==> config.mk <==
export PLATFORM = asap7
export DESIGN_NAME = if_fetch_stage_flat
export DESIGN_NICKNAME = d
export VERILOG_FILES = /design/src/rtl/if_fetch_stage_pkg.sv /design/src/rtl/if_fetch_stage_if.sv /design/src/rtl/if_fetch_stage_pc_adder.sv /design/src/rtl/if_fetch_stage.sv /design/src/flat_wrapper.sv
export SDC_FILE = /design/constraint.sdc
export NUM_CORES = 1
export LEC_CHECK = 0
export ABC_AREA = 1
export BUFFER_PORTS_ARGS = -buffer_cell BUFx2_ASAP7_75t_R
export CELL_PAD_IN_SITES_DETAIL_PLACEMENT = 1
export CELL_PAD_IN_SITES_GLOBAL_PLACEMENT = 2
export CORE_ASPECT_RATIO = 1.2
export CORE_MARGIN = 1
export CORE_UTILIZATION = 36
export CORNER = BC
export CTS_CLUSTER_SIZE = 12
export DETAILED_ROUTE_END_ITERATION = 10
export PLACE_DENSITY_LB_ADDON = 0.1
export SLEW_MARGIN = 20
export SYNTH_ARGS = -nofsm -noshare
export SYNTH_HDL_FRONTEND = slang
export SYNTH_SLANG_ARGS = --single-unit
==> constraint.sdc <==
# times in ps, capacitances in fF
create_clock -name clk -period 253 [get_ports clk]
set_clock_uncertainty 20 [all_clocks]
set_input_delay 25.3 -clock clk [delete_from_list [all_inputs] [get_ports clk]]
set_output_delay 25.3 -clock clk [all_outputs]
set_load 2 [all_outputs]
==> src/rtl/if_fetch_stage_pkg.sv <==
// Shared types and defaults for the instruction-fetch stage.
package if_pkg;

  typedef enum logic [1:0] {
    IDLE  = 2'd0,
    FETCH = 2'd1,
    HOLD  = 2'd2,
    DRAIN = 2'd3
  } state_e;

  localparam logic [31:0] NOP_INSTR    = 32'b0;
  localparam logic [31:0] DEF_RESET_PC = 32'h0000_0000;
  localparam int unsigned DEF_PC_STEP  = 4;

endpackage

==> src/rtl/if_fetch_stage_if.sv <==
// Instruction-memory handshake: one request outstanding, address held until ready.
interface if_fetch_stage_if;
  logic        imem_req;
  logic [31:0] imem_addr;
  logic        imem_ready;
  logic [31:0] imem_rdata;

  modport master (
    output imem_req,
    output imem_addr,
    input  imem_ready,
    input  imem_rdata
  );

  modport slave (
    input  imem_req,
    input  imem_addr,
    output imem_ready,
    output imem_rdata
  );
endinterface

==> src/rtl/if_fetch_stage_pc_adder.sv <==
// Sequential-PC adder; wraps modulo 2^32.
module pc_adder
  import if_pkg::*;
#(
  parameter int unsigned PC_STEP = DEF_PC_STEP
) (
  input  logic [31:0] i_pc,
  output logic [31:0] o_sum
);

  assign o_sum = i_pc + PC_STEP[31:0];

endmodule

==> src/rtl/if_fetch_stage.sv <==
// Instruction-fetch stage: owns the PC, fetches over a variable-latency
// handshake, handles EXE redirects and holds a fetched word across freezes.
module if_fetch_stage
  import if_pkg::*;
#(
  parameter logic [31:0] RESET_PC = DEF_RESET_PC,
  parameter int unsigned PC_STEP  = DEF_PC_STEP
) (
  input  logic               clk,
  input  logic               rst,
  input  logic               freeze,
  input  logic               Branch_taken,
  input  logic [31:0]        BranchAddr,
  if_fetch_stage_if.master   imem,
  output logic [31:0]        PC,
  output logic [31:0]        Instruction
);

  localparam logic [1:0] S_IDLE  = IDLE;
  localparam logic [1:0] S_FETCH = FETCH;
  localparam logic [1:0] S_HOLD  = HOLD;
  localparam logic [1:0] S_DRAIN = DRAIN;

  logic [1:0]  r_state;
  logic [1:0]  w_state_nxt;
  logic [31:0] r_pc_reg;
  logic [31:0] w_pc_nxt;
  logic [31:0] r_redirect_pc;
  logic [31:0] w_redirect_nxt;
  logic [31:0] r_hold_instr;
  logic [31:0] w_hold_nxt;
  logic [31:0] w_pc_inc;
  logic [31:0] w_branch_addr;

  // Redirect targets are always word aligned.
  assign w_branch_addr  = BranchAddr & ~32'h3;
  assign imem.imem_addr = r_pc_reg;

  pc_adder #(.PC_STEP(PC_STEP)) u_pc_adder (
    .i_pc  (r_pc_reg),
    .o_sum (w_pc_inc)
  );

  // Next-state, next-PC and presented-output decode; redirect beats a response.
  always_comb begin
    w_state_nxt    = r_state;
    w_pc_nxt       = r_pc_reg;
    w_redirect_nxt = r_redirect_pc;
    w_hold_nxt     = r_hold_instr;
    imem.imem_req  = 1'b0;
    PC             = 32'b0;
    Instruction    = NOP_INSTR;
    case (r_state)
      S_IDLE: begin
        w_state_nxt = S_FETCH;
      end
      S_FETCH: begin
        imem.imem_req = 1'b1;
        if (Branch_taken) begin
          if (imem.imem_ready) begin
            w_pc_nxt = w_branch_addr;
          end else begin
            // Request is still in flight: keep its address and drain it first.
            w_redirect_nxt = w_branch_addr;
            w_state_nxt    = S_DRAIN;
          end
        end else if (imem.imem_ready) begin
          Instruction = imem.imem_rdata;
          PC          = w_pc_inc;
          w_pc_nxt    = w_pc_inc;
          if (freeze) begin
            w_hold_nxt  = imem.imem_rdata;
            w_state_nxt = S_HOLD;
          end
        end
      end
      S_HOLD: begin
        if (Branch_taken) begin
          w_pc_nxt    = w_branch_addr;
          w_state_nxt = S_FETCH;
        end else begin
          Instruction = r_hold_instr;
          PC          = r_pc_reg;
          if (!freeze) begin
            w_state_nxt = S_FETCH;
          end
        end
      end
      S_DRAIN: begin
        imem.imem_req = 1'b1;
        if (Branch_taken) begin
          w_redirect_nxt = w_branch_addr;
        end
        if (imem.imem_ready) begin
          w_pc_nxt    = Branch_taken ? w_branch_addr : r_redirect_pc;
          w_state_nxt = S_FETCH;
        end
      end
      default: begin
        w_state_nxt = S_IDLE;
      end
    endcase
  end

  // State and PC registers; reset withdraws any outstanding request at once.
  always_ff @(posedge clk or posedge rst) begin
    if (rst) begin
      r_state       <= S_IDLE;
      r_pc_reg      <= RESET_PC;
      r_redirect_pc <= 32'b0;
      r_hold_instr  <= 32'b0;
    end else begin
      r_state       <= w_state_nxt;
      r_pc_reg      <= w_pc_nxt;
      r_redirect_pc <= w_redirect_nxt;
      r_hold_instr  <= w_hold_nxt;
    end
  end

endmodule

==> src/flat_wrapper.sv <==
// flat-port wrapper written by rule: the top's interface ports become plain ports
module if_fetch_stage_flat import if_pkg::*;
#(
  parameter logic [31:0] RESET_PC = DEF_RESET_PC,
  parameter int unsigned PC_STEP  = DEF_PC_STEP
)
  (clk, rst, freeze, Branch_taken, BranchAddr, PC, Instruction, imem_imem_req, imem_imem_addr, imem_imem_ready, imem_imem_rdata);
  if_fetch_stage_if imem_i ();
  input  logic clk;
  input  logic rst;
  input  logic freeze;
  input  logic Branch_taken;
  input  logic [31:0] BranchAddr;
  output logic [31:0] PC;
  output logic [31:0] Instruction;
  output wire logic [$bits(imem_i.imem_req)-1:0] imem_imem_req;
  output wire logic [$bits(imem_i.imem_addr)-1:0] imem_imem_addr;
  input wire logic [$bits(imem_i.imem_ready)-1:0] imem_imem_ready;
  input wire logic [$bits(imem_i.imem_rdata)-1:0] imem_imem_rdata;
  assign imem_imem_req = imem_i.imem_req;
  assign imem_imem_addr = imem_i.imem_addr;
  assign imem_i.imem_ready = imem_imem_ready;
  assign imem_i.imem_rdata = imem_imem_rdata;
  if_fetch_stage #(.RESET_PC(RESET_PC), .PC_STEP(PC_STEP)) u_core (.clk(clk), .rst(rst), .freeze(freeze), .Branch_taken(Branch_taken), .BranchAddr(BranchAddr), .imem(imem_i), .PC(PC), .Instruction(Instruction));
endmodule
Word level (Yosys, flattened, before mapping)
Cells that the tools add are included.
{"block": "word_totals", "inputBits": 69, "reg_bits": 98, "output_inout_bits": 97}
{"block": "classes", "n_eq_ne": 12, "muxes": 27, "bitwise_logic": 1, "n_reduce_logical": 8, "n_addsub": 1}
{"op": "32-bit 2-to-1 mux", "n": 14}
{"op": "32-bit case mux with 2 select lines", "n": 3}
{"op": "32-bit case mux with 3 select lines", "n": 1}
{"op": "32-bit by 3-bit adder with 32-bit output, second input constant", "n": 1}
{"op": "2-bit 2-to-1 mux", "n": 7}
{"op": "3-bit inequality test, second input constant", "n": 4}
{"op": "2-bit inequality test, second input constant", "n": 5}
{"op": "2-bit case mux with 4 select lines", "n": 1}
{"op": "4-bit AND reduction", "n": 2}
{"op": "5-bit AND reduction", "n": 1}
{"op": "2-bit == test, second input constant", "n": 2}
{"op": "3-bit AND reduction", "n": 1}
{"op": "3-bit nonzero test", "n": 1}
{"op": "2-bit by 1-bit == test with 1-bit output, second input constant", "n": 1}
{"op": "2-bit logical NOT", "n": 1}
{"op": "2-bit nonzero test", "n": 1}
{"op": "2-bit OR reduction", "n": 1}
{"op": "1-bit 2-to-1 mux", "n": 1}
{"op": "1-bit inverter", "n": 1}

Longest topological paths before layout
Gate-level depths: netlist (run 1).
{"block": "logic_depth", "word_depth": 4, "ltp_mapped": 10, "mapped_depth_nobuf": 9}

By module
From an unflattened synthesis (run 1), not the netlist that was laid out.
{"block": "hier_totals", "hier_cells": 821, "area_unflattened_um2": 106.507}
{"module": "if_fetch_stage", "n_inst": 1, "cells_each": 649, "area_per_inst_um2": 89.667}
{"module": "pc_adder", "n_inst": 1, "cells_each": 172, "area_per_inst_um2": 16.840}

Least setup slack after synthesis (run 1)
Ideal clock, no wire load.
{"block": "synth_path", "path_kind": "register to output", "start": "reg u_core.r_pc_reg[2] (netlist: u_core.imem.imem_addr[2])", "end": "out PC[22]", "arrival_time_ps": 188.7, "t_required_ps": 207.7, "stages_incl_launch_ff": 9, "path_slack_ps": 19.0, "cell_sequence": "DFFASRHQNx1 NOR2x2 NAND2x2 NOR2x2 NAND2x2 INVx3 AOI21x1 NOR2x1 AO22x2"}
{"block": "synth_via", "elab_chain_len": 4}
{"item": "start, declared", "line_no": "if_fetch_stage.sv:26", "source": "logic [31:0] r_pc_reg;"}
{"item": "start signal, assigned", "line_no": "if_fetch_stage.sv:114", "source": "r_pc_reg <= w_pc_nxt;"}
{"item": "32-bit by 3-bit adder with 32-bit output", "line_no": "if_fetch_stage_pc_adder.sv:11", "source": "assign o_sum = i_pc + PC_STEP[31:0];"}
{"item": "32-bit 2-to-1 mux", "line_no": "if_fetch_stage.sv:67", "source": "end else if (imem.imem_ready) begin"}
{"item": "32-bit 2-to-1 mux", "line_no": "if_fetch_stage.sv:59", "source": "if (Branch_taken) begin"}
{"item": "32-bit case mux with 2 select lines", "line_no": "if_fetch_stage.sv:53", "source": "case (r_state)"}
{"item": "end, declared", "line_no": "flat_wrapper.sv:14", "source": "output logic [31:0] PC;"}
Every way passes these cells.

Worst setup path in the final report (run 1)
{"block": "layout_path", "start": "reg u_core.r_pc_reg[2] (netlist: u_core.imem.imem_addr[2])", "end": "out PC[17]"}
The elaborated chain is that of the path after synthesis.

==> results.json, run 1 <==
{
  "grt-ovfl-total": 0,
  "htreeDepth": 3,
  "syn_area_um2": 103.2,
  "swShare": 0.4208,
  "hold_path_depth": 5,
  "io_pins": 166,
  "postSynthAreaPerCell_um2": 0.1269,
  "place_area_um2": 124.1,
  "grt_max_degree": 34,
  "synthCells": 813,
  "layout_setup_ws_ps": -42.88,
  "violations": "setup timing",
  "cts.path.max_buffers": 2,
  "r2r_slack_ps": 5,
  "dr.pass1.iters": 4,
  "fillers": 2264,
  "max_freq_mhz": 3380,
  "core_area_um2": 282.6,
  "maxSlewHeadroom": 0.5867,
  "dp_cells": 1211,
  "viasPerCell": 6.544,
  "clk_latency_ps": 51,
  "start_util": 0.3652,
  "synthXorXnorAreaFrac": 0.009325,
  "final_layout_size_suffix_gt1_frac": 0.4751,
  "cts_tree": "built",
  "hold_class": "input port to register",
  "p_total_mw": 4.041,
  "drc_errors": 0,
  "multiInputGateArea_um2": 58.15,
  "drv_cap": 0,
  "crit-reg2reg-capture": "u_core.imem.imem_addr[28]$_DFFE_PP0P_",
  "dp_hpwl_um": 2253,
  "power_frac_comb": 0.614,
  "power.leakage_nw": 84.08,
  "grt_pass1_wl_um": 5177,
  "yosysSeqAreaShare": 0.3600,
  "cts_buffers": 9,
  "hold_path_end": "u_core.r_hold_instr[28]$_DFFE_PP0P_",
  "utilization": 0.5409,
  "die_w_um": 17.46,
  "final_nets": 1447,
  "grtUsageTotal": 0.1143,
  "period_needed_ps": 295.9,
  "synth_cell_types": 40,
  "synthFlopType": "DFFASRHQNx1",
  "cts_sinks": 98,
  "dieHeight_um": 20.55,
  "p_seq_frac": 0.287,
  "synthArstFlopShare": 1.000,
  "finalHoldViolations": 0,
  "portBuffers": 163,
  "synthTopCellsByArea": "DFFASRHQNx1 36%, NOR2x1 12%, AO21x1 7.2%",
  "synth_comb_area_leader": "compound AO/OA/AOI/OAI gates",
  "synthAdderAreaFrac": 0,
  "post-place-ws_ps": 7.651,
  "p_int_mw": 2.341,
  "whs_ps": 2.847,
  "synth_top_area_cell": "DFFASRHQNx1",
  "crit_fanout": 4,
  "routed_wl_um": 3396,
  "instances_no_fill": 1519,
  "outcome": "finished with violations",
  "synth_top_area_frac": 0.3600,
  "finalCritPeriodShare": 1.169,
  "die_area_um2": 358.6,
  "rows": 68,
  "power_density_nw_per_um2": 26440,
  "slew_viol_final": 0,
  "first_global_vias": 9589,
  "drtIter0Drc": 199,
  "gp_congestion": 0.5783,
  "worstPathRequired_ps": 208,
  "synth_seq_cells": 98,
  "r2r-start": "u_core.r_state[0]$_DFFE_PP0P_",
  "synth_compound_area_frac": 0.2958,
  "crit_type": "register to output pin",
  "clockRootBuffer": "BUFx4",
  "tightestPinTransition_ps": 132.2,
  "p_sw_mw": 1.700,
  "regArea_um2": 37.15,
  "cts.clk_slew.worst_paths_ps": 23,
  "critPathCaptureType": "output pin",
  "diodes": 0,
  "p_clk_frac": 0.098,
  "max-vdd-ir-drop_mv": 5.910,
  "rsz0062_at_grt": "true",
  "critPathArrivalTime_ps": 251,
  "finalInstanceArea_um2": 152.8,
  "synthSimpleGateAreaFrac": 0.2389,
  "antenna_left": 0,
  "setup_violations": 63,
  "reg2reg_depth": 9,
  "hold_start": "imem_imem_rdata[28]",
  "setup_tns_ps": -1157,
  "wl_per_cell_um": 2.236,
  "vias": 9940,
  "start_kind": "register",
  "synth_warnings": 1,
  "area_growth_pct": 48.09
}
## logic make-up after synthesis
kind of cell	after synthesis
compound gates	281
xor+xnor	6
buf+inv	163
flops	98
other cells	1
simple gates	264
## state kept, by name (all words and copies together) (netlist names)
name	cells
u_core.imem.imem_addr	32
u_core.r_hold_instr	32
u_core.r_redirect_pc	32
u_core.r_state	2
## power groups by stage
stage | sequential (mW) | combinational, mW | clock [mW]
2_1_floorplan | 1.17 | 1.52 | 0
3_3_place_gp | 1.18 | 1.94 | 0
3_5_place_dp | 1.19 | 1.95 | 0
4_1_cts | 1.16 | 2.40 | 0.401
5_1_grt | 1.18 | 2.59 | 0.418
6_report | 1.16 | 2.48 | 0.397
## cells in the final DEF (no fill, tap or decap), drive strengths merged
cell type and instances:
OR5 2, DFFASRHQN 98, OA211 5, AND4 2
NAND2 63, INV 110, AND2 13, NOR2 151
XOR2 5, OR2 1, NOR3 3, OA221 1
AOI211 6, AO22 12, OA22 1, BUF 523
TIEHI 98, OA21 50, AO21 85, OR3 1
AO32 44, XNOR2 1, OR4 2, AOI22 4
OAI21 37, OAI22 5, AND3 21, NAND3 8
AOI21 31
## critical path, stage by stage (launching register included)
cell	delay [ps]
DFFASRHQNx1	52
NOR2x2	17
BUFx6f	17
NAND2x2	11
NOR2x2	13
NAND2x2	14
XOR2x2	27
NOR2x1	9
AO22x1	22
BUFx3	14
## cell type report
cell class | count | area share
Clock buffer | 14 | 0.01183
Clock inverter | 2 | 0.001145
Inverter | 108 | 0.03377
Multi-Input combinational cell | 554 | 0.3805
Sequential cell | 98 | 0.2431
Tap cell | 136 | 0.02595
Tie cell | 98 | 0.02805
Timing Repair Buffer | 509 | 0.2757
## worst max path at each step
stage / startpoint / end / slack, ps / cells after the start
after floorplan: u_core.imem.imem_addr[2]$_DFFE_PP0P_ / PC[22] / 19 / 8
after global placement: u_core.r_state[0]$_DFFE_PP0P_ / PC[16] / 8 / 6
after detailed placement: u_core.imem.imem_addr[2]$_DFFE_PP0P_ / PC[22] / 8 / 9
after CTS: u_core.imem.imem_addr[2]$_DFFE_PP0P_ / PC[27] / -45 / 8
after global routing: u_core.imem.imem_addr[2]$_DFFE_PP0P_ / PC[17] / -55 / 9
final: u_core.imem.imem_addr[2]$_DFFE_PP0P_ / PC[17] / -43 / 9
## synth_stat cells (3+ instances only)
master and instances:
NOR2x1 146, DFFASRHQNx1 98, INVx1 98, AO21x1 85, NAND2x1 57, OA21x2 50
AO32x1 44, OAI21x1 37, BUFx2 35, AOI21x1 31, AND3x1 20, BUFx3 12
AND2x2 11, AO22x1 10, NAND3x1 8, AOI211x1 6, BUFx6f 6, INVx2 6
NAND2x2 6, NOR2x2 5, OA211x2 5, OAI22x1 5, XOR2x2 5, AOI22x1 4
NOR3x1 3
## layer usage
metal,wire length (um),global-route usage,vias to the layer above
M7,0,0,-
M3,1806,0.2503,441
M4,208,0.01960,96
M1,-,-,3761
M6,0,0,0
M2,1283,0.2541,5642
M5,98,0.02794,0
## what timing repair did
action | 4_1_cts | 5_1_grt
pin swaps | 50 | 37
hold buffers | 221 | 2
setup buffers | 42 | 18
cloned | 9 | 1
resized for setup | 113 | 26
endpoints found under the setup margin | 64 | 64
hold endpoints to repair | 123 | 2
No activity file was read; power rests on OpenSTA's default activity.
==> run 2: changes to the inputs <==
Settings changed: CORE_MARGIN 1 to 0.5.
==> results.json, run 2 (same netlist as run 1, synthesis figures left out) <==
{
  "outcome": "finished with violations",
  "fillers": 2208,
  "area_growth_pct": 44.73,
  "maxSlewHeadroom": 0.4196,
  "cts.clk_slew.worst_paths_ps": 23,
  "period_needed_ps": 296.6,
  "gp_congestion": 0.5537,
  "mostFrequentLayoutCells": "356 x BUFx2, 138 x NOR2x1, 106 x BUFx3",
  "drc_errors": 0,
  "cp_slowest_stage_delay_ps": 51,
  "layout_setup_ws_ps": -43.59,
  "diodes": 0,
  "tightestPinTransition_ps": 185.7,
  "p_clk_frac": 0.100,
  "dp_hpwl_um": 2083,
  "m3_length_um": 1713,
  "wl_per_cell_um": 2.151,
  "grt-ovfl-total": 0,
  "cts_buffers": 9,
  "hold_class": "input port to register",
  "final_common_cell": "BUFx2",
  "antenna_left": 0,
  "p_sw_mw": 1.688,
  "cts_tree": "built",
  "power_density_nw_per_um2": 26930,
  "cp_cell_sequence": "NOR2x2 > BUFx6f > NAND2x2 > NOR2x2 > NAND2x2 > XOR2x2 > NOR2x1 > AO22x1 > BUFx3",
  "place_area_um2": 123.2,
  "p_seq_frac": 0.288,
  "grtUsageTotal": 0.1196,
  "critPathArrivalTime_ps": 251,
  "io_pins": 166,
  "htreeDepth": 3,
  "p_int_mw": 2.334,
  "dp_cells": 1201,
  "rsz0062_at_grt": "true",
  "routed_wl_um": 3211,
  "instances_no_fill": 1493,
  "endpoint": "PC[17]",
  "finalCritPeriodShare": 1.172,
  "final_nets": 1421,
  "final_layout_size_suffix_gt1_frac": 0.4650,
  "max-vdd-ir-drop_mv": 6.577,
  "cp_slowest_cell": "DFFASRHQNx1",
  "drt-m2-wl_um": 1187,
  "grt_pass1_wl_um": 4816,
  "dieHeight_um": 19.55,
  "max_freq_mhz": 3372,
  "reg2reg_depth": 8,
  "swShare": 0.4198,
  "start_kind": "register",
  "first_global_vias": 9412,
  "grt_max_degree": 99,
  "crit_type": "register to output pin",
  "drv_cap": 0,
  "cts.path.max_buffers": 2,
  "clockRootBuffer": "BUFx4",
  "drtIter0Drc": 146,
  "crit-reg2reg-capture": "u_core.r_hold_instr[20]$_DFFE_PP0P_",
  "power_frac_comb": 0.612,
  "die_w_um": 16.46,
  "setup_violations": 62,
  "finalInstanceArea_um2": 149.4,
  "crit_fanout": 4,
  "vias": 9732,
  "viasPerCell": 6.518,
  "finalHoldViolations": 0,
  "cts_sinks": 98,
  "startpoint": "u_core.imem.imem_addr[2]$_DFFE_PP0P_",
  "r2r_slack_ps": 11,
  "critPathCaptureType": "output pin",
  "die_area_um2": 321.6,
  "multiInputGateArea_um2": 57.58,
  "wl_m4_um": 230,
  "start_util": 0.3652,
  "regArea_um2": 37.15,
  "portBuffers": 163,
  "r2r-start": "u_core.r_state[1]$_DFFE_PP0P_",
  "power.leakage_nw": 79.98,
  "dr.pass1.iters": 3,
  "worstPathRequired_ps": 208,
  "p_total_mw": 4.022,
  "core_area_um2": 282.6,
  "clk_latency_ps": 52,
  "rows": 68,
  "violations": "setup timing",
  "slew_viol_final": 0
}
-- run 2: changes by cell type in the layout (fill, tap and decap cells not counted), moves of 2 or more --
cell / delta
BUFx3: -44
BUFx2: +31
BUFx6f: -11
INVx4: +2
INVx5: -2
-- run 2: worst min-delay path by stage --
stage | to | slack [ps] | startpoint | depth (start not counted)
after detailed placement | u_core.imem.imem_addr[1]$_DFFE_PP0P_ | 19 | u_core.imem.imem_addr[1]$_DFFE_PP0P_ | 1
after CTS | u_core.r_hold_instr[25]$_DFFE_PP0P_ | 0.07 | imem_imem_rdata[25] | 5
after global routing | u_core.r_redirect_pc[29]$_DFFE_PP0P_ | 0.2 | BranchAddr[29] | 5
after global placement | u_core.imem.imem_addr[1]$_DFFE_PP0P_ | 18 | u_core.imem.imem_addr[1]$_DFFE_PP0P_ | 1
final | u_core.imem.imem_addr[7]$_DFFE_PP0P_ | 1 | BranchAddr[7] | 6
after floorplan | u_core.r_redirect_pc[10]$_DFFE_PP0P_ | 8 | BranchAddr[10] | 1
-- run 2: power by group through the flow --
stage	sequential, mW	combinational, mW	clock, mW
global route	1.18	2.57	0.423
CTS	1.16	2.32	0.408
detailed placement	1.19	1.93	0
finish	1.16	2.46	0.403
global placement	1.19	1.92	0
floorplan	1.17	1.52	0
-- run 2: per-layer routing --
layer / vias up / share of wire / track usage
M1: 3706 / - / -
M2: 5447 / 0.37 / 0.2583
M3: 480 / 0.53 / 0.2697
M4: 99 / 0.072 / 0.02158
M5: 0 / 0.024 / 0.02617
M6: 0 / 0 / 0
M7: - / 0 / 0
-- run 2: layout make-up --
cell class / count / area share
sequential: 98 / 0.2487
multi-input combinational: 551 / 0.3855
timing repair buffer: 486 / 0.2624
tap: 136 / 0.02655
tie: 98 / 0.02870
inverter: 108 / 0.03446
clock buffer: 14 / 0.01250
clock inverter: 2 / 0.001171
-- run 2: critical path: cells and delay by family, from the launching register on --
family / cells / cell delay (ps)
compound gates: 1 / 21
xor+xnor: 1 / 27
buf+inv: 2 / 31
flops: 1 / 51
simple gates: 5 / 66
-- run 2: repair_timing --
action | in CTS | in global routing
endpoints found under the setup margin | 64 | 65
pin swaps | 32 | 29
setup buffers | 37 | 23
gates resized for setup | 44 | 26
cloned | 0 | 2
hold buffers | 210 | 4
hold endpoints to repair | 191 | 5
-- run 2: through the flow --
step                setup WS [ps]  hold WS [ps]  TNS, ps    util
floorplan                   18.98         8.217        0       -
global placement            4.301         18.13        0  0.4361
detailed placement          1.517         18.68        0  0.4361
CTS                        -45.46       0.07319    -1184  0.5151
global route               -52.16        0.1919    -1567  0.5286
finish                     -43.59         1.435    -1118  0.5286
==> run 3: changes to the inputs <==
Settings changed: PLACE_DENSITY set to 0.88, PLACE_DENSITY_LB_ADDON 0.1 to unset.
==> results.json, run 3 (same netlist as run 1, synthesis figures left out) <==
{
  "cp_slowest_cell": "DFFASRHQNx1",
  "vias": 10026,
  "drtIter0Drc": 146,
  "gp_congestion": 0.5878,
  "routed_wl_um": 3376,
  "die_w_um": 16.46,
  "period_needed_ps": 297.8,
  "maxSlewHeadroom": 0.7045,
  "place_area_um2": 123.4,
  "violations": "setup timing",
  "portBuffers": 163,
  "htreeDepth": 3,
  "core_area_um2": 282.6,
  "final_nets": 1436,
  "die_area_um2": 321.6,
  "rsz0062_at_grt": "true",
  "final_common_cell": "BUFx2",
  "finalHoldViolations": 0,
  "grt_max_degree": 43,
  "max_freq_mhz": 3357,
  "finalInstanceArea_um2": 150.0,
  "dieHeight_um": 19.55,
  "grt-ovfl-total": 0,
  "clockRootBuffer": "BUFx4",
  "crit_fanout": 5,
  "worstPathRequired_ps": 208,
  "cts.clk_slew.worst_paths_ps": 23,
  "first_global_vias": 9651,
  "crit_type": "register to output pin",
  "fillers": 2161,
  "area_growth_pct": 45.34,
  "start_util": 0.3652,
  "power_density_nw_per_um2": 26790,
  "viasPerCell": 6.649,
  "max-vdd-ir-drop_mv": 6.043,
  "io_pins": 166,
  "cp_cell_sequence": "NOR2x2 > NAND2x2 > NOR2x2 > NAND2x2 > INVx3 > AOI21x1 > NOR2x1 > AO22x2 > BUFx3",
  "mostFrequentLayoutCells": "360 x BUFx2, 138 x NOR2x1, 119 x BUFx3",
  "antenna_left": 0,
  "critPathCaptureType": "output pin",
  "clk_latency_ps": 52,
  "outcome": "finished with violations",
  "utilization": 0.5308,
  "start_kind": "register",
  "cts.path.max_buffers": 2,
  "slew_viol_final": 0,
  "grtUsageTotal": 0.1247,
  "rows": 68,
  "layout_setup_ws_ps": -44.84,
  "r2r_slack_ps": 11,
  "cp_slowest_stage_delay_ps": 51,
  "grt_pass1_wl_um": 5024,
  "final_layout_size_suffix_gt1_frac": 0.4730,
  "hold_class": "input port to register",
  "tightestPinTransition_ps": 94.55,
  "p_total_mw": 4.018,
  "setup_violations": 63,
  "dp_hpwl_um": 2121,
  "dp_cells": 1202,
  "cts_tree": "built",
  "critPathArrivalTime_ps": 253,
  "instances_no_fill": 1508,
  "drc_errors": 0,
  "finalCritPeriodShare": 1.177,
  "diodes": 0,
  "cts_sinks": 98,
  "wl_per_cell_um": 2.239,
  "power.leakage_nw": 79.88,
  "dr.pass1.iters": 6,
  "cts_buffers": 9,
  "drv_cap": 0
}
-- run 3: changes by cell type in the layout (fill, tap and decap cells not counted), sizes merged --
cell / change
INV: +4
AND2: +2
BUF: +9
-- run 3: report_power, final --
| part | leakage [nW] | switching (mW) | internal [mW] |
|---|---|---|---|
| combinational | 67.2 | 1.29 | 1.23 |
| clock | 1.29 | 0.227 | 0.122 |
| sequential | 11.4 | 0.229 | 0.926 |
-- run 3: stage by stage --
step,setup TNS (ps),hold slack (ps),worst slack (ps)
floorplan,0,8.217,18.98
global placement,0,18.62,4.741
detailed placement,0,18.86,2.479
CTS,-1141,0.008445,-46.38
global route,-1845,0.02546,-52.91
finish,-1380,2.671,-44.84
-- run 3: per-layer routing --
| layer | GRT usage | wire, um | up-vias |
|---|---|---|---|
| M1 | - | - | 3738 |
| M2 | 0.2716 | 1166 | 5617 |
| M3 | 0.2859 | 1863 | 579 |
| M4 | 0.01972 | 280 | 92 |
| M5 | 0.02094 | 66 | 0 |
| M6 | 0 | 0 | 0 |
| M7 | 0 | 0 | - |
-- run 3: critical path, delay by kind of cell, from the launching register on --
| kind | cells | cell delay (ps) |
|---|---|---|
| AO/OA/AOI/OAI | 2 | 32 |
| AND/OR/NAND/NOR | 5 | 90 |
| buffers and inverters | 2 | 22 |
| flip-flops | 1 | 51 |
-- run 3: repair_timing --
item | in CTS | in global routing
pin swaps | 46 | 23
endpoints found under the setup margin | 64 | 64
gates resized for setup | 60 | 24
hold endpoints to repair | 115 | 2
setup buffers | 49 | 20
hold buffers | 219 | 2
gates cloned | 2 | 1
-- run 3: cell type report --
| cell class | instances | area (um^2) | share of cell area |
|---|---|---|---|
| repair buffers | 499 | 39.77 | 0.2652 |
| clock buffers | 10 | 1.094 | 0.007291 |
| inverters | 108 | 5.234 | 0.03490 |
| tie cells | 98 | 4.287 | 0.02858 |
| well taps | 136 | 3.966 | 0.02644 |
| clock inverters | 6 | 0.5832 | 0.003888 |
| flip-flops and latches | 98 | 37.15 | 0.2477 |
| multi-input cells | 553 | 57.90 | 0.3860 |
-- run 3: final timing paths --
check / to / startpoint / depth (start not counted)
max: PC[22] / u_core.imem.imem_addr[3]$_DFFE_PP0P_ / 9
max in group asynchronous: u_core.r_hold_instr[5]$_DFFE_PP0P_ / rst / 6
min reg2reg: u_core.imem.imem_addr[1]$_DFFE_PP0P_ / u_core.imem.imem_addr[1]$_DFFE_PP0P_ / 1
min: u_core.imem.imem_addr[15]$_DFFE_PP0P_ / BranchAddr[15] / 6
min in group asynchronous: u_core.r_hold_instr[19]$_DFFE_PP0P_ / rst / 6
max reg2reg: u_core.imem.imem_addr[25]$_DFFE_PP0P_ / u_core.imem.imem_addr[3]$_DFFE_PP0P_ / 11
